$ cat src/rtl/mem_port_arbiter_pkg.sv
// Shared types and default widths for the IF/DM memory port arbiter.
// Optional debug/loader port: define MEM_ARB_DEBUG_PORT_EN.
package mem_arb_pkg;

  localparam int unsigned ADDR_W = 16;
  localparam int unsigned DATA_W = 16;

  // Who the read data arriving next cycle belongs to.
  typedef enum logic [1:0] {
    OWN_NONE = 2'd0,
    OWN_IF   = 2'd1,
    OWN_DM   = 2'd2,
    OWN_DBG  = 2'd3
  } owner_e;

endpackage

$ cat src/rtl/mem_port_arbiter_if.sv
// Bundle of the IF, DM and RAM-side signals around the arbiter.
// slave  : the arbiter itself.
// master : the surrounding core + RAM that drive requests and read data.
// Optional debug/loader signals appear when MEM_ARB_DEBUG_PORT_EN is defined.
interface mem_port_arbiter_if
  import mem_arb_pkg::*;
#(
  parameter int unsigned ADDR_W = mem_arb_pkg::ADDR_W,
  parameter int unsigned DATA_W = mem_arb_pkg::DATA_W
);
  logic              if_req;
  logic [ADDR_W-1:0] if_addr;
  logic              if_gnt;
  logic              if_rvalid;
  logic [DATA_W-1:0] if_rdata;

  logic              dm_req;
  logic              dm_we;
  logic [ADDR_W-1:0] dm_addr;
  logic [DATA_W-1:0] dm_wdata;
  logic              dm_gnt;
  logic              dm_rvalid;
  logic [DATA_W-1:0] dm_rdata;

  logic              mem_en;
  logic              mem_we;
  logic [ADDR_W-1:0] mem_addr;
  logic [DATA_W-1:0] mem_wdata;
  logic [DATA_W-1:0] mem_rdata;

`ifdef MEM_ARB_DEBUG_PORT_EN
  logic              dbg_req;
  logic              dbg_we;
  logic [ADDR_W-1:0] dbg_addr;
  logic [DATA_W-1:0] dbg_wdata;
  logic              dbg_gnt;
  logic              dbg_rvalid;
  logic [DATA_W-1:0] dbg_rdata;

  modport slave (
    input  if_req, if_addr, dm_req, dm_we, dm_addr, dm_wdata, mem_rdata,
           dbg_req, dbg_we, dbg_addr, dbg_wdata,
    output if_gnt, if_rvalid, if_rdata, dm_gnt, dm_rvalid, dm_rdata,
           mem_en, mem_we, mem_addr, mem_wdata,
           dbg_gnt, dbg_rvalid, dbg_rdata
  );

  modport master (
    output if_req, if_addr, dm_req, dm_we, dm_addr, dm_wdata, mem_rdata,
           dbg_req, dbg_we, dbg_addr, dbg_wdata,
    input  if_gnt, if_rvalid, if_rdata, dm_gnt, dm_rvalid, dm_rdata,
           mem_en, mem_we, mem_addr, mem_wdata,
           dbg_gnt, dbg_rvalid, dbg_rdata
  );
`else
  modport slave (
    input  if_req, if_addr, dm_req, dm_we, dm_addr, dm_wdata, mem_rdata,
    output if_gnt, if_rvalid, if_rdata, dm_gnt, dm_rvalid, dm_rdata,
           mem_en, mem_we, mem_addr, mem_wdata
  );

  modport master (
    output if_req, if_addr, dm_req, dm_we, dm_addr, dm_wdata, mem_rdata,
    input  if_gnt, if_rvalid, if_rdata, dm_gnt, dm_rvalid, dm_rdata,
           mem_en, mem_we, mem_addr, mem_wdata
  );
`endif

endinterface

$ cat src/rtl/mem_port_arbiter_starve_cnt.sv
// Counts consecutive DM grants taken while IF is waiting; at_limit forces
// the next contended grant to IF. STARVE_LIMIT=0 removes the guard.
module mem_arb_starve_cnt #(
  parameter int unsigned STARVE_LIMIT = 4
) (
  input  logic clk,
  input  logic rst,
  input  logic inc,
  input  logic clr,
  output logic at_limit
);

  if (STARVE_LIMIT == 0) begin : g_off
    logic unused_in;
    assign unused_in = ^{clk, rst, inc, clr};
    assign at_limit  = 1'b0;
  end else begin : g_on
    localparam int unsigned CW = $clog2(STARVE_LIMIT + 1);
    logic [CW-1:0] cnt;

    // Saturating count; holds when neither inc nor clr (e.g. debug grants)
    always_ff @(posedge clk) begin
      if (rst || clr) begin
        cnt <= '0;
      end else if (inc && (cnt != CW'(STARVE_LIMIT))) begin
        cnt <= cnt + 1'b1;
      end
    end

    assign at_limit = (cnt == CW'(STARVE_LIMIT));
  end

endmodule

$ cat src/rtl/mem_port_arbiter.sv
// Single-port RAM arbiter between instruction fetch (IF) and data (DM).
// DM has priority; a starvation counter forces IF through after
// STARVE_LIMIT consecutive contended DM grants. Read data returns one
// cycle after the grant and is steered to the recorded owner.
// Optional debug/loader port with absolute priority: MEM_ARB_DEBUG_PORT_EN.
module mem_port_arbiter
  import mem_arb_pkg::*;
#(
  parameter int unsigned ADDR_W       = mem_arb_pkg::ADDR_W,
  parameter int unsigned DATA_W       = mem_arb_pkg::DATA_W,
  parameter int unsigned STARVE_LIMIT = 4
) (
  input logic              clk,
  input logic              rst,
  mem_port_arbiter_if.slave bus
);

  logic              if_win;
  logic              dm_win;
  logic              dbg_win;
  logic              at_limit;
  logic              sel_we;
  logic [ADDR_W-1:0] sel_addr;
  logic [DATA_W-1:0] sel_wdata;
  logic              if_rv;
  logic              dm_rv;
  owner_e            owner;

  // Pick one winner per cycle and steer its address/data onto the RAM bus
  always_comb begin
    dbg_win   = 1'b0;
    sel_we    = 1'b0;
    sel_addr  = '0;
    sel_wdata = '0;
`ifdef MEM_ARB_DEBUG_PORT_EN
    dbg_win   = !rst && bus.dbg_req;
`endif
    dm_win = !rst && !dbg_win && bus.dm_req && !(bus.if_req && at_limit);
    if_win = !rst && !dbg_win && bus.if_req && !dm_win;
`ifdef MEM_ARB_DEBUG_PORT_EN
    if (dbg_win) begin
      sel_we    = bus.dbg_we;
      sel_addr  = bus.dbg_addr;
      sel_wdata = bus.dbg_wdata;
    end else
`endif
    if (dm_win) begin
      sel_we    = bus.dm_we;
      sel_addr  = bus.dm_addr;
      sel_wdata = bus.dm_wdata;
    end else if (if_win) begin
      sel_addr  = bus.if_addr;
    end
  end

  // Debug grants neither bump nor clear the count, so IF's credit is kept
  mem_arb_starve_cnt #(
    .STARVE_LIMIT(STARVE_LIMIT)
  ) u_starve (
    .clk     (clk),
    .rst     (rst),
    .inc     (dm_win && bus.if_req),
    .clr     (!dbg_win && (if_win || !bus.if_req)),
    .at_limit(at_limit)
  );

  // Remember which requester owns the read data returning next cycle
  always_ff @(posedge clk) begin
    if (rst) begin
      owner <= OWN_NONE;
`ifdef MEM_ARB_DEBUG_PORT_EN
    end else if (dbg_win && !bus.dbg_we) begin
      owner <= OWN_DBG;
`endif
    end else if (dm_win && !bus.dm_we) begin
      owner <= OWN_DM;
    end else if (if_win) begin
      owner <= OWN_IF;
    end else begin
      owner <= OWN_NONE;
    end
  end

  // A read in flight when rst arrives is dropped rather than delivered
  assign if_rv = !rst && (owner == OWN_IF);
  assign dm_rv = !rst && (owner == OWN_DM);

  assign bus.if_gnt    = if_win;
  assign bus.dm_gnt    = dm_win;
  assign bus.if_rvalid = if_rv;
  assign bus.dm_rvalid = dm_rv;
  assign bus.if_rdata  = if_rv ? bus.mem_rdata : '0;
  assign bus.dm_rdata  = dm_rv ? bus.mem_rdata : '0;

  assign bus.mem_en    = if_win || dm_win || dbg_win;
  assign bus.mem_we    = sel_we;
  assign bus.mem_addr  = sel_addr;
  assign bus.mem_wdata = sel_wdata;

`ifdef MEM_ARB_DEBUG_PORT_EN
  assign bus.dbg_gnt    = dbg_win;
  assign bus.dbg_rvalid = !rst && (owner == OWN_DBG);
  assign bus.dbg_rdata  = bus.dbg_rvalid ? bus.mem_rdata : '0;
`endif

endmodule

$ cat src/flat_wrapper.sv
// flat-port wrapper written by rule: the top's interface ports become plain ports
module mem_port_arbiter_flat import mem_arb_pkg::*;
#(
  parameter int unsigned ADDR_W       = mem_arb_pkg::ADDR_W,
  parameter int unsigned DATA_W       = mem_arb_pkg::DATA_W,
  parameter int unsigned STARVE_LIMIT = 4
)
  (clk, rst, bus_if_req, bus_if_addr, bus_dm_req, bus_dm_we, bus_dm_addr, bus_dm_wdata, bus_mem_rdata, bus_if_gnt, bus_if_rvalid, bus_if_rdata, bus_dm_gnt, bus_dm_rvalid, bus_dm_rdata, bus_mem_en, bus_mem_we, bus_mem_addr, bus_mem_wdata);
  mem_port_arbiter_if #(.ADDR_W(ADDR_W), .DATA_W(DATA_W)) bus_i ();
  input logic clk;
  input logic rst;
  input wire logic [$bits(bus_i.if_req)-1:0] bus_if_req;
  input wire logic [$bits(bus_i.if_addr)-1:0] bus_if_addr;
  input wire logic [$bits(bus_i.dm_req)-1:0] bus_dm_req;
  input wire logic [$bits(bus_i.dm_we)-1:0] bus_dm_we;
  input wire logic [$bits(bus_i.dm_addr)-1:0] bus_dm_addr;
  input wire logic [$bits(bus_i.dm_wdata)-1:0] bus_dm_wdata;
  input wire logic [$bits(bus_i.mem_rdata)-1:0] bus_mem_rdata;
  output wire logic [$bits(bus_i.if_gnt)-1:0] bus_if_gnt;
  output wire logic [$bits(bus_i.if_rvalid)-1:0] bus_if_rvalid;
  output wire logic [$bits(bus_i.if_rdata)-1:0] bus_if_rdata;
  output wire logic [$bits(bus_i.dm_gnt)-1:0] bus_dm_gnt;
  output wire logic [$bits(bus_i.dm_rvalid)-1:0] bus_dm_rvalid;
  output wire logic [$bits(bus_i.dm_rdata)-1:0] bus_dm_rdata;
  output wire logic [$bits(bus_i.mem_en)-1:0] bus_mem_en;
  output wire logic [$bits(bus_i.mem_we)-1:0] bus_mem_we;
  output wire logic [$bits(bus_i.mem_addr)-1:0] bus_mem_addr;
  output wire logic [$bits(bus_i.mem_wdata)-1:0] bus_mem_wdata;
  assign bus_i.if_req = bus_if_req;
  assign bus_i.if_addr = bus_if_addr;
  assign bus_i.dm_req = bus_dm_req;
  assign bus_i.dm_we = bus_dm_we;
  assign bus_i.dm_addr = bus_dm_addr;
  assign bus_i.dm_wdata = bus_dm_wdata;
  assign bus_i.mem_rdata = bus_mem_rdata;
  assign bus_if_gnt = bus_i.if_gnt;
  assign bus_if_rvalid = bus_i.if_rvalid;
  assign bus_if_rdata = bus_i.if_rdata;
  assign bus_dm_gnt = bus_i.dm_gnt;
  assign bus_dm_rvalid = bus_i.dm_rvalid;
  assign bus_dm_rdata = bus_i.dm_rdata;
  assign bus_mem_en = bus_i.mem_en;
  assign bus_mem_we = bus_i.mem_we;
  assign bus_mem_addr = bus_i.mem_addr;
  assign bus_mem_wdata = bus_i.mem_wdata;
  mem_port_arbiter #(.ADDR_W(ADDR_W), .DATA_W(DATA_W), .STARVE_LIMIT(STARVE_LIMIT)) u_core (.clk(clk), .rst(rst), .bus(bus_i));
endmodule
$ cat config.mk
export PLATFORM = asap7
export DESIGN_NAME = mem_port_arbiter_flat
export DESIGN_NICKNAME = d
export VERILOG_FILES = /design/src/rtl/mem_port_arbiter_pkg.sv /design/src/rtl/mem_port_arbiter_if.sv /design/src/rtl/mem_port_arbiter_starve_cnt.sv /design/src/rtl/mem_port_arbiter.sv /design/src/flat_wrapper.sv
export SDC_FILE = /design/constraint.sdc
export NUM_CORES = 1
export LEC_CHECK = 0
export ABC_AREA = 1
export BUFFER_PORTS_ARGS = -buffer_cell BUFx2_ASAP7_75t_R
export CAP_MARGIN = 10
export CORE_ASPECT_RATIO = 1.5
export CORE_MARGIN = 1.2
export CORE_UTILIZATION = 36
export CORNER = TC
export DETAILED_ROUTE_END_ITERATION = 8
export PLACE_DENSITY = 0.84
export SLEW_MARGIN = 20
export SYNTH_ARGS = -nofsm -noshare
export SYNTH_HDL_FRONTEND = slang
export SYNTH_SLANG_ARGS = --single-unit
$ cat constraint.sdc
# times in ps, capacitances in fF
create_clock -name clk -period 540 [get_ports clk]
set_input_delay 27 -clock clk [delete_from_list [all_inputs] [get_ports clk]]
set_output_delay 27 -clock clk [all_outputs]
set_load 1 [all_outputs]
==> summary by stage, run 1 <==
Placed design
The quantity of I/O buffers inserted on ports is 138. At the end of routability-driven placement, the weighted congestion stood at approximately 0.5. The number of placed instances, taps included, is around 320. Once detailed placement completed, the half-perimeter wirelength came to approximately 460 um.

Worst setup path
STA classifies the critical path startpoint as a flip-flop. The largest driver fanout on the critical path is 14. The data required time at the worst endpoint is slightly above 500 ps. STA classifies the critical path endpoint as an output pin.

The critical path data arrival time is approximately 270 ps. The kind of critical path is reg2out.

Cells and area
In the final layout, the share of cells above drive strength 1 is between 70 and 80%. The filler cell count is 208. The number of diodes added for antenna fixing is 0.

The count of cells in the finished layout, fillers not included, comes to about 330. The sequential cell area in the final layout is around 1.5 sq um. The layout net count is about 350.

Compared with the post-synthesis result, the final layout area differs by 86.7%. The footprint of the multi-input gates is roughly 10 sq um.

Synth
Yosys attributes the largest share of cell area to AND2x2_ASAP7_75t_R 27%, OAI21x1_ASAP7_75t_R 15%, NAND2x1_ASAP7_75t_R 13%. The synthesized cell area is approximately 13 sq um. The mean instance size in the synthesized netlist is ~0.1 sq um.

The synthesized netlist devotes 57.7% of its cell area to simple gates. Of the total synthesized cell area, the portion taken by XOR and XNOR cells is 1.21%. Of the post-synthesis cell area, the dominant cell type holds roughly 27%. Synthesis inferred 5 register bits. The synthesized netlist devotes between 10% and 20% of its cell area to compound gates. The largest family of logic cells by synthesized area is simple AND/OR/NAND/NOR gates. The unique cell type count in the Yosys netlist is 17.

The number of warning messages in the yosys log is 1. Summing the areas of all fa, ha and maj instances in the mapped netlist gives 0% of the synthesized area. The synthesized design spends more area on one cell type than any other, namely AND2x2_ASAP7_75t_R. After synthesis, flip-flops and latches occupy a little over a tenth of the total area.

The number of nets in the synthesized netlist is ~200. Synthesis handed over a netlist of 136 instances.

Routing
The aggregate routed wire length is 482 um. The final route contains roughly 1600 vias. The number of routed nets with antenna violations is 0. The first TritonRoute pass finished after 2 iterations.

The remaining routing DRC violations is 0. After detailed routing, the number of vias per cell comes to 4.81. For this block, the initial DRC count from the detailed router was 13. After detailed routing, the average wire length per cell comes to between 1 and 1.5 um.

Timing
Between clock sinks in the finished design, the worst skew comes to around 1.3 ps. The max-slew violation total from the final report is 0. Setup repair after global routing left no endpoint under its margin. Static timing analysis puts the maximum clock frequency at ~3.4 GHz. For the pin with the worst max-slew slack, the measured transition is 104 ps.

The hold violation count in the final report is 0. Counting I/O delays and the setup requirement, the final critical path takes 297 ps. The sum of negative setup slack is 0 ps. Dividing the final minimum period by the clock period gives a little over half. The worst pin sits at a relative slew slack of between 60 and 70%.

The count of endpoints failing setup in the final report is 0.

Power and ir drop
The largest vdd supply drop is between 800 and 900 uV. Summed over all cells, the static leakage comes to roughly 0.027 uW. For this design the ratio of total power to cell area is around 2200 nW/um^2.

Outcome
The run finished with clean final reports.

Die
The die span in x is roughly 7.4 um. The die is slightly below 10 um tall. The core box area is 34.5 sq um.

The I/O pin total is about 140. The row count is 26. Once the floorplan was initialized, standard cells occupied between 30% and 40% of the core.

The die covers approximately 72 sq um.

CTS
For this design, the sink count on the clock tree is 5. The later-pin clock latency in the skew report is 35 ps. In this run the number of H-tree levels came out at 1. Clock-pin slew was measured on the worst setup and hold paths at about 12 ps. The clock tree from TritonCTS is done.

The count of hold-fix buffers inserted at cts is 0. Clock tree synthesis inserted a total of 3 buffers. In this run the deepest clock path goes through 2 buffers. The clock tree root driver cell is BUFx2_ASAP7_75t_R.

Gates resized during post-CTS repair numbered 0. The number of setup buffers added after CTS is 0.

GRT
The number of global-route vias before repair is about 1600. The total overflow reported by the global router is 0. Entering global routing, the biggest net connects 19 pins.

For this run, the total global-route usage over all layers was measured as under 10%. The first-pass GRT wire length is ~750 um.

Hold path
The type of the most critical hold path is in2reg.

Flow run
The reported max-cap violation count is 0.
cells by family (layout without fill, tap and decap cells):
kind of cell | after synthesis | after routing
XOR/XNOR | 1 | 1
AND/OR/NAND/NOR | 81 | 81
flip-flops | 5 | 5
buffers and inverters | 30 | 169
AO/OA/AOI/OAI | 19 | 19
synth_stat cells:
| cell | n |
|---|---|
| XOR2x2_ASAP7_75t_R | 1 |
| NOR2x1_ASAP7_75t_R | 6 |
| AND2x4_ASAP7_75t_R | 9 |
| INVx1_ASAP7_75t_R | 22 |
| DFFHQNx1_ASAP7_75t_R | 5 |
| BUFx3_ASAP7_75t_R | 2 |
| NAND2x2_ASAP7_75t_R | 1 |
| AND3x1_ASAP7_75t_R | 4 |
| AO21x1_ASAP7_75t_R | 1 |
| OR3x1_ASAP7_75t_R | 1 |
| NAND2x1_ASAP7_75t_R | 19 |
| AOI21x1_ASAP7_75t_R | 1 |
| OAI21x1_ASAP7_75t_R | 17 |
| AND2x2_ASAP7_75t_R | 41 |
| BUFx4f_ASAP7_75t_R | 1 |
| BUFx6f_ASAP7_75t_R | 3 |
| INVx2_ASAP7_75t_R | 2 |
cell type report:
type / count / area share, %
clock buffer: 4 / 1.18
inverter: 24 / 4.35
multi-input combinational: 101 / 40.4
sequential: 5 / 5.88
tap: 52 / 6.11
timing repair buffer: 141 / 42.1
critical path, cell delays in order (launching register included):
cell and delay (ps):
DFFHQNx1_ASAP7_75t_R 63, AND2x2_ASAP7_75t_R 32, AOI21x1_ASAP7_75t_R 26, BUFx6f_ASAP7_75t_R 32, BUFx3_ASAP7_75t_R 35, AND2x2_ASAP7_75t_R 26
BUFx2_ASAP7_75t_R 18
registers in the layout, summed over array words and instances, names as in the netlist:
register	count
u_core.owner	2
u_core.u_starve.g_on.cnt	3
layer usage:
metal / GRT usage, % / part of all wire [%] / routed length [um]
M7: 0 / 0 / 0
M6: 0 / 0 / 0
M5: 3.87 / 7.5 / 36
M4: 7.79 / 24 / 115
M3: 14.3 / 40 / 194
M2: 13.5 / 28 / 135
layout by cell type (no fill, tap or decap), types with 2 or more instances in the layout:
cell type / count
AND2x2_ASAP7_75t_R: 41
BUFx6f_ASAP7_75t_R: 2
NOR2x1_ASAP7_75t_R: 6
AND2x4_ASAP7_75t_R: 9
BUFx2_ASAP7_75t_R: 142
NAND2x1_ASAP7_75t_R: 19
INVx2_ASAP7_75t_R: 2
DFFHQNx1_ASAP7_75t_R: 5
INVx1_ASAP7_75t_R: 22
OAI21x1_ASAP7_75t_R: 17
AND3x1_ASAP7_75t_R: 4
through the flow:
step	hold slack, ps	util [%]	worst slack, ps	cell area [sq um]	total power, uW
finish	5.53	71.9	243	24.8	53.4
detailed placement	44.5	71.0	282	24.5	42.3
floorplan	24.3	-	319	13.3	25.8
global route	5.59	71.9	230	24.8	56.0
global placement	43.7	70.2	210	24.2	41.6
CTS	5.66	71.9	242	24.8	54.0
final timing paths:
| check | startpoint | endpoint | slack [ps] | cells past startpoint |
|---|---|---|---|---|
| max | u_core.u_starve.g_on.cnt[0]$_SDFFE_PP0P_ | bus_mem_wdata[8] | 243 | 6 |
| min | bus_dm_we | u_core.owner[1]$_SDFF_PP0_ | 6 | 2 |
| max reg2reg | u_core.u_starve.g_on.cnt[0]$_SDFFE_PP0P_ | u_core.u_starve.g_on.cnt[2]$_SDFFE_PP0P_ | 348 | 4 |
| min reg2reg | u_core.u_starve.g_on.cnt[0]$_SDFFE_PP0P_ | u_core.u_starve.g_on.cnt[0]$_SDFFE_PP0P_ | 66 | 1 |
report_power, final:
part	switching (uW)	internal, uW	leakage, uW
Combinational	13.2	16.9	0.0252
Clock	4.30	7.40	0.000273
Sequential	0.219	11.4	0.00111
Total	17.7	35.7	0.0266
No activity file was read; power rests on OpenSTA's default activity.
==> run 2, diff against run 1 <==
- ABC_AREA: 1 -> 0
- CORE_UTILIZATION: 36 -> 29
- PLACE_DENSITY: 0.84 -> 0.76
- clock period: 540 -> 250 ps (I/O delays scaled with it)
==> run 2 against run 1 <==
  * Highest routed layer unchanged
  * Sequential cell count unchanged
  * Clock-buffer cell count unchanged
  * Cell count is 8.3% lower
  * Worst hold slack got worse by 2.4 ps
  * Clock power rose by 120%
  * Critical endpoint is now bus_mem_addr[3]
  * The run now ends with setup timing unresolved
  * Area after synthesis is 11% lower
  * Worst setup slack got worse by 250 ps
  * Wire length rose by 17%
  * Clock skew up 0.47 ps
  * Combinational power is 93% higher
==> summary by stage, run 2 <==
Synth
After synthesis, the cell types taking the most area are AND2x2_ASAP7_75t_R 27%, AO33x2_ASAP7_75t_R 20%, AND3x2_ASAP7_75t_R 16%. The area share of the leading cell type in the synthesized netlist is 27.4% (+0.44 points). The register bit total from synthesis is 5 (unchanged). The mean instance size in the synthesized netlist is 0.109 sq um (+12%). The total nets after synthesis is 177 (-14%). The most used flip-flop cell after synthesis is DFFHQNx1_ASAP7_75t_R. The commonest cells after synthesis are 37 x AND2x2_ASAP7_75t_R, 18 x AND3x2_ASAP7_75t_R, 16 x AO33x2_ASAP7_75t_R, 7 x INVx1_ASAP7_75t_R. The sequential share of the synthesized area is 12.4% (+1.4 points). The largest area contributor in the netlist is AND2x2_ASAP7_75t_R. The async set-or-reset flop fraction in the synthesized netlist came to 0% (unchanged). The synthesized cell area came to 11.8 sq um (-11%). The number of warning messages in the yosys log came to 1 (unchanged). The unique cell type count in the Yosys netlist is 18 (+1). In the post-synthesis netlist, the cell with the most instances is AND2x2_ASAP7_75t_R. The number of cells produced by synthesis is 108 (-21%).

CTS
CTS placed an instance of BUFx2_ASAP7_75t_R at the clock tree root. The clock-pin slew reported for the worst setup and hold paths after clock tree synthesis came to 13 ps (about the same). The maximum clock insertion buffer count came to 2 (unchanged). The later-pin clock latency in the skew report is 36 ps (about the same). The clock tree from TritonCTS is done. The number of buffers inserted during clock tree synthesis is 3 (unchanged).

The number of sinks on the clock net came to 5 (unchanged). The number of H-tree levels is 1 (unchanged).

Cells and area
The number of flip-flops under the largest register name is 3 (unchanged). The number of diodes added for antenna fixing was 0 (unchanged). In the layout the commonest cells are 127 x BUFx2_ASAP7_75t_R, 37 x AND2x2_ASAP7_75t_R, 19 x BUFx3_ASAP7_75t_R, 18 x AND3x2_ASAP7_75t_R, 16 x AO33x2_ASAP7_75t_R. The fraction of final layout cells sized beyond drive strength 1 is 92.6% (+20 points). The most frequent standard cell in the layout excluding fill and tap cells is BUFx2_ASAP7_75t_R. The layout net count was 314 (-9.0%).

The area added between synthesis and finish is 98.8%. The final cell count without fillers is 300 (-8.3%). The largest registers in the layout are u_core.u_starve.g_on.cnt: 3 flops, u_core.owner: 2 flops. The register containing the most flip-flops in the final layout is u_core.u_starve.g_on.cnt.

Placed design
The number of placed cells counting well taps is 293 (-9.3%). The quantity of I/O buffers inserted on ports came to 138 (unchanged). The final weighted congestion in routability-driven placement is 0.513 (+2.4%). The estimated wirelength of the detail-placed design came to 478 um (+4.0%). The placement-stage worst setup slack came to 30.2 ps (-251 ps).

Worst setup path
The dominant delay contributor by cell family on the critical path is buffers and inverters. The worst-path cell with the longest stage delay is DFFHQNx1_ASAP7_75t_R. The logic depth of the worst register-to-register path is 4 (unchanged). The worst setup path is captured at an output pin.

The kind of launch point of the worst setup path is a flip-flop. The register-to-register setup slack was 56 ps (-292 ps). The critical path data arrival time was 247 ps (-23 ps). The startpoint identified for the worst register-to-register timing path is u_core.u_starve.g_on.cnt[1]$_SDFFE_PP0P_. The count of buffering cells on the critical path with inverters included was 3 (unchanged).

The endpoint identified for the worst register-to-register timing path is u_core.u_starve.g_on.cnt[2]$_SDFFE_PP0P_. The largest driver fanout on the critical path is 18 (+4). The maximum cell stage delay along the critical path is 58 ps (-5 ps).

The kind of critical path is reg2out. The data required time at the worst endpoint is 238 ps (-276 ps). The critical path goes through INVx2, OR4x1, BUFx10, AO33x2, BUFx3.

Timing
Setup repair after global routing could not meet its margin everywhere. The final worst-path cycle share is 104%. The count of endpoints failing setup in the final report is 33 (+33). The max-slew violation total from the final report is 0 (unchanged).

The hold violation count in the final report is 0 (unchanged). The transition at the pin with the smallest max-transition slack was 117 ps (+12.4 ps). The worst slew slack as a fraction of its limit is 63.6% (-3.9 points).

After layout, the minimum clock period comes to ~260 ps. The setup slack after layout was -9.67 ps (-253 ps). The final worst clock skew is 1.80 ps (+0.466 ps).

For this run, the top clock speed supported by timing is between 3 and 4 GHz.

GRT
The total overflow reported by the global router is 0 (unchanged). The number of global-route vias before repair came to 1598 (-3.0%). The first-pass GRT wire length is 808 um (+8.3%).

The total global-route track usage is 8.23% (+0.30 points). The maximum number of pins on one net before global-route repair is 39 (+20).

Routing
The M4 layer wire length in the routed design is 79 um (-31%). The remaining routing DRC violations is 0 (unchanged). The via count normalized by instance count is 5.84 (+21%). The highest routing layer actually used is M5.

The number of routed nets with antenna violations came to 0 (unchanged). The average wire length per cell after detail routing is 1.88 um (+28%). The total via count after detailed routing is 1752 (+11%). The amount of wire on M3 after detailed routing came to 223 um (+15%).

The number of DRC violations after detailed-routing iteration 0 is 43 (+30). The aggregate routed wire length is 564 um (+17%). The length of the first detailed-routing pass in iterations is 4 (+2). The sum of routed wire segments on M2 is 196 um (+45%).

Hold path
The startpoint identified for the worst hold timing path is bus_if_req. For hold timing, the worst endpoint is u_core.u_starve.g_on.cnt[1]$_SDFFE_PP0P_. The hold path depth is 2 (unchanged). The tightest min-delay check is of the in2reg type.

Die
The vertical die dimension is 10.2 um (+3.8%). The area of the die was 77.7 sq um (+7.3%). The die span in x is 7.61 um (+3.4%). The I/O pin total is 139 (unchanged).

The core box area is 38.8 sq um (+12%). The row count is 28 (+7.7%). The starting density of the core is 30.4% (-8.1 points).

Outcome
The checks that failed: setup timing. The run finished, with violations left.

Power and ir drop
The largest vdd supply drop is 1900 uV (+130%). The power per standard cell area came to 4650 nW/um^2 (+120%). The relative contribution of sequential cells to total power was 22.9% (+1.2 points). The switching power share of the total came to 28.8% (-4.3 points). The power share of the combinational group is 53.5% (-2.9 points). The leakage power figure was 0.0264 uW (-0.72%). The share of power burned in the clock network is 23.7% (+1.8 points). The total net switching power is 31.4 uW (+78%).

The internal power is 77.5 uW (+120%).

Flow run
The reported max-cap violation count is 0 (unchanged).
run 2: cell types whose count changed after synthesis, moves of 2 or more:
cell / delta
NOR2x1_ASAP7_75t_R: -6
OAI21x1_ASAP7_75t_R: -17
BUFx2_ASAP7_75t_R: +5
AO33x2_ASAP7_75t_R: +16
AND3x1_ASAP7_75t_R: -2
AND2x4_ASAP7_75t_R: -9
INVx1_ASAP7_75t_R: -15
NAND2x1_ASAP7_75t_R: -19
AND3x2_ASAP7_75t_R: +18
AND2x2_ASAP7_75t_R: -4
AND4x2_ASAP7_75t_R: +2
run 2: cell type report:
cell class	instances	area [sq um]
multi-input cells	82	8.70
fillers	226	15.3
repair buffers	144	10.9
well taps	56	1.63
flip-flops and latches	5	1.46
clock buffers	4	0.292
inverters	9	0.423
run 2: kinds of logic (layout without fill, tap and decap cells):
group | after synthesis | count (layout) | synth area share, %
and+or+nand+nor | 62 | 62 | 49.1
buffers and inverters | 21 | 157 | 13.8
AOI/OAI and AO/OA | 19 | 19 | 23.4
DFF | 5 | 5 | 12.4
xor gates and xnor gates | 1 | 1 | 1.36
run 2: layer usage:
metal  up-vias  track usage (%)
M2         840             17.9
M6           0                0
M5           0             5.06
M4          66             4.07
M7           -                0
M1         672                -
M3         174             13.8
run 2: repair_timing:
| action | in CTS | in global routing |
|---|---|---|
| setup buffers | 0 | 1 |
| hold buffers | 1 | 0 |
| endpoints found under the setup margin | 16 | 16 |
| gates resized for setup | 17 | 0 |
| gates cloned | 0 | 1 |
| hold endpoints to repair | 1 | 0 |
run 2: how the worst max path moves through the flow:
stage | startpoint | endpoint | slack [ps] | cells past startpoint
6_report | u_core.u_starve.g_on.cnt[0]$_SDFFE_PP0P_ | bus_mem_addr[3] | -10 | 5
3_5_place_dp | u_core.u_starve.g_on.cnt[0]$_SDFFE_PP0P_ | bus_mem_addr[1] | 30 | 5
3_3_place_gp | u_core.u_starve.g_on.cnt[0]$_SDFFE_PP0P_ | bus_mem_addr[1] | 31 | 5
5_1_grt | u_core.u_starve.g_on.cnt[0]$_SDFFE_PP0P_ | bus_mem_addr[11] | -16 | 5
2_1_floorplan | u_core.u_starve.g_on.cnt[0]$_SDFFE_PP0P_ | bus_mem_addr[0] | 46 | 4
4_1_cts | u_core.u_starve.g_on.cnt[0]$_SDFFE_PP0P_ | bus_mem_addr[5] | -10 | 5
run 2: power by group through the flow:
stage                     combinational [uW]  clock, uW  sequential (uW)
after global placement                  56.1          0             25.5
after detailed placement                56.3          0             25.5
after floorplan                         23.8          0             25.7
final                                   58.2       25.8             24.9
after global routing                    61.0       27.6             24.9
after CTS                               58.5       26.0             24.9
run 2: stage by stage:
stage	cell area [sq um]	setup TNS, ps	util (%)	total power (uW)	hold slack, ps
final	23.4	-207	60.5	109	3.11
after global routing	23.4	-426	60.5	114	2.78
after CTS	23.3	-141	60.0	109	2.85
after detailed placement	22.6	0	58.3	81.8	38.3
after global placement	22.6	0	58.3	81.6	37.8
after floorplan	11.8	0	-	49.5	15.7
==> run 3, diff against run 2 <==
- CORE_MARGIN: 1.2 -> 2.5
- REMOVE_ABC_BUFFERS: default -> 1
==> run 3 against run 2 <==
  * The run still ends with setup timing unresolved
  * Via count grew 2.8%
  * Worst hold slack got worse by 0.93 ps
  * Fmax fell by 0.16%
  * Clock-buffer cell count did not move
  * Power increased by 1.2%
  * Register-to-register slack gained 5 ps
  * First-iteration DRC count increased by 100%
  * Sequential power barely moved
  * Cell count rose by 0.67%
  * Cell area grew 2.4%
  * Critical path depth stayed put
  * Worst setup slack got worse by 0.41 ps
==> summary by stage, run 3 (synthesis results as in run 2) <==
Outcome
The flow ran to the end, but the final reports show violations. The checks that failed: setup timing.

Cells and area
The layout net count came to 316 (+0.64%). u_core.u_starve.g_on.cnt holds more flip-flops than any other register. The number of diodes added for antenna fixing came to 0 (unchanged). The library cell used most frequently in the layout, excluding fill and tap cells, is BUFx2_ASAP7_75t_R.

The largest registers in the layout are u_core.u_starve.g_on.cnt: 3 flops, u_core.owner: 2 flops. The utilization after layout is 61.9% (+1.5 points). The fraction of final layout cells sized beyond drive strength 1 came to 92.7% (about the same). The area added between synthesis and finish is 104%.

Leaving out fill and tap cells, the most frequent cells in the layout are 115 x BUFx2_ASAP7_75t_R, 37 x AND2x2_ASAP7_75t_R, 31 x BUFx3_ASAP7_75t_R, 18 x AND3x2_ASAP7_75t_R, 16 x AO33x2_ASAP7_75t_R. The final cell count without fillers came to 302 (+0.67%). The number of flip-flops under the largest register name is 3 (unchanged).

Timing
The transition at the pin with the smallest max-transition slack was 115 ps (-1.03 ps). The max-slew violation total from the final report is 0 (unchanged). The count of endpoints failing setup in the final report is 16 (-52%). The maximum clock frequency is 3.85 GHz (-0.16%). The hold violation count in the final report came to 0 (unchanged). The sum of negative setup slack is -121 ps (+86.6 ps). The setup slack after layout came to -10.1 ps (-0.410 ps). The post-route minimum period is 260 ps (+0.410 ps). The final worst clock skew is 1.50 ps (-0.299 ps). Setup repair after global routing could not meet its margin everywhere. The worst slew slack as a fraction of its limit is 63.9% (+0.32 points). The final worst-path cycle share is 104% (+0.16 points).

Routing
The length of the first detailed-routing pass in iterations came to 4 (unchanged). The number of routed nets with antenna violations was 0 (unchanged). The remaining routing DRC violations was 0 (unchanged). The aggregate routed wire length is 740 um (+31%). The number of DRC violations after detailed-routing iteration 0 is 86 (+100%).

The average wire length per cell after detail routing was 2.45 um (+30%). The total via count after detailed routing came to 1801 (+2.8%). The via count normalized by instance count came to 5.96 (+2.1%).

Power and ir drop
The power per standard cell area is 4590 nW/um^2 (-1.2%). The leakage power figure came to 0.0283 uW (+7.3%). The largest vdd supply drop is 2480 uV (+31%).

Worst setup path
The logic depth of the worst register-to-register path is 5 (+1). The kind of launch point of the worst setup path is a flip-flop. Among all stages on the critical path, the largest delay is contributed by DFFHQNx1_ASAP7_75t_R.

The terminus of the critical flop-to-flop path is u_core.u_starve.g_on.cnt[2]$_SDFFE_PP0P_. The largest driver fanout on the critical path came to 21 (+3). The maximum cell stage delay along the critical path is 57 ps (about the same).

The critical path endpoint category is an output pin. The critical path goes through INVx2, OR4x1, BUFx6f, AO33x2, BUFx3. The kind of critical path is reg2out.

The critical path data arrival time is 248 ps (about the same). The count of buffering cells on the critical path with inverters included was 3 (unchanged). The register-to-register setup slack was 61 ps (+5 ps).

The dominant delay contributor by cell family on the critical path is buffers and inverters. The startpoint of the worst register-to-register path is u_core.u_starve.g_on.cnt[1]$_SDFFE_PP0P_. The data required time at the worst endpoint is 238 ps (about the same).

Hold path
The startpoint identified for the worst hold timing path is bus_dm_we. The hold path depth is 3 (+1). The end point of the worst hold path is u_core.owner[1]$_SDFF_PP0_. In this run the worst hold path is classified as in2reg.

CTS
The later-pin clock latency in the skew report is 35 ps (about the same). The maximum clock insertion buffer count is 2 (unchanged). The number of buffers inserted during clock tree synthesis is 3 (unchanged). The clock tree from TritonCTS is done.

The number of H-tree levels is 1 (unchanged). The count of hold-fix buffers inserted at cts is 0 (-1). The clock tree root driver cell is BUFx2_ASAP7_75t_R. The clock-pin slew reported for the worst setup and hold paths after clock tree synthesis was 11 ps (about the same). The number of sinks on the clock net was 5 (unchanged).

GRT
The total overflow reported by the global router is 0 (unchanged). The total global-route track usage is 6.32% (-1.9 points). The number of global-route vias before repair is 1646 (+3.0%). The first-pass GRT wire length was 999 um (+24%). The maximum number of pins on one net before global-route repair is 39 (unchanged).

Placed design
The final weighted congestion in routability-driven placement is 0.572 (+12%). The estimated wirelength of the detail-placed design is 659 um (+38%). The placement-stage worst setup slack came to 30.0 ps (-0.206 ps). The number of placed cells counting well taps was 294 (+0.34%). The quantity of I/O buffers inserted on ports is 138 (unchanged).

Die
The vertical die dimension is 12.8 um (+25%). The I/O pin total is 139 (unchanged). The die span in x is 10.2 um (+34%). The row count is 28 (unchanged).

The starting density of the core is 30.4% (unchanged). The core box area is 38.8 sq um (unchanged). The area of the die is 131 sq um (+68%).

Flow run
The reported max-cap violation count came to 0 (unchanged).
run 3: tightest hold or removal path: stages:
cell,delay [ps]
BUFx2_ASAP7_75t_R,15
INVx1_ASAP7_75t_R,7
AND3x2_ASAP7_75t_R,15
run 3: layout make-up:
type / count / area, sq um
well taps: 56 / 1.63
fillers: 209 / 14.8
multi-input cells: 82 / 8.70
clock buffers: 4 / 0.292
repair buffers: 146 / 11.5
inverters: 9 / 0.423
flip-flops and latches: 5 / 1.46
run 3: per-stage QoR:
stage / power, uW / area, sq um / hold slack (ps)
final: 110 / 24.0 / 2.18
after global routing: 114 / 24.0 / 2.12
after CTS: 110 / 23.6 / 1.55
after detailed placement: 83.1 / 22.7 / 40.1
after global placement: 82.8 / 22.7 / 39.3
after floorplan: 47.5 / 10.6 / 15.7
run 3: worst max-delay path by stage:
stage	startpoint	endpoint	depth (start not counted)
final	u_core.u_starve.g_on.cnt[0]$_SDFFE_PP0P_	bus_mem_addr[0]	5
after global routing	u_core.u_starve.g_on.cnt[0]$_SDFFE_PP0P_	bus_mem_addr[0]	5
after CTS	u_core.u_starve.g_on.cnt[0]$_SDFFE_PP0P_	bus_mem_addr[0]	5
after detailed placement	u_core.u_starve.g_on.cnt[0]$_SDFFE_PP0P_	bus_mem_addr[7]	5
after global placement	u_core.u_starve.g_on.cnt[0]$_SDFFE_PP0P_	bus_mem_addr[1]	5
after floorplan	u_core.u_starve.g_on.cnt[0]$_SDFFE_PP0P_	bus_mem_addr[0]	3
run 3: routing by layer:
metal  track usage [%]  routed length, um
M2                9.22                187
M3                7.53                203
M4                15.0                325
M5                1.41                 23
M6                   0                  0
M7                   0                  0
run 3: power by group:
part	switching [uW]	internal [uW]
clock	9.05	16.0
sequential	0.366	24.6
combinational	22.6	37.6
total	32.0	78.1
run 3: repair_timing:
action / 4_1_cts / 5_1_grt
gates cloned: 0 / 1
pin swaps: 1 / 0
setup buffers: 3 / 0
gates resized for setup: 15 / 15
setup endpoints to repair: 16 / 27
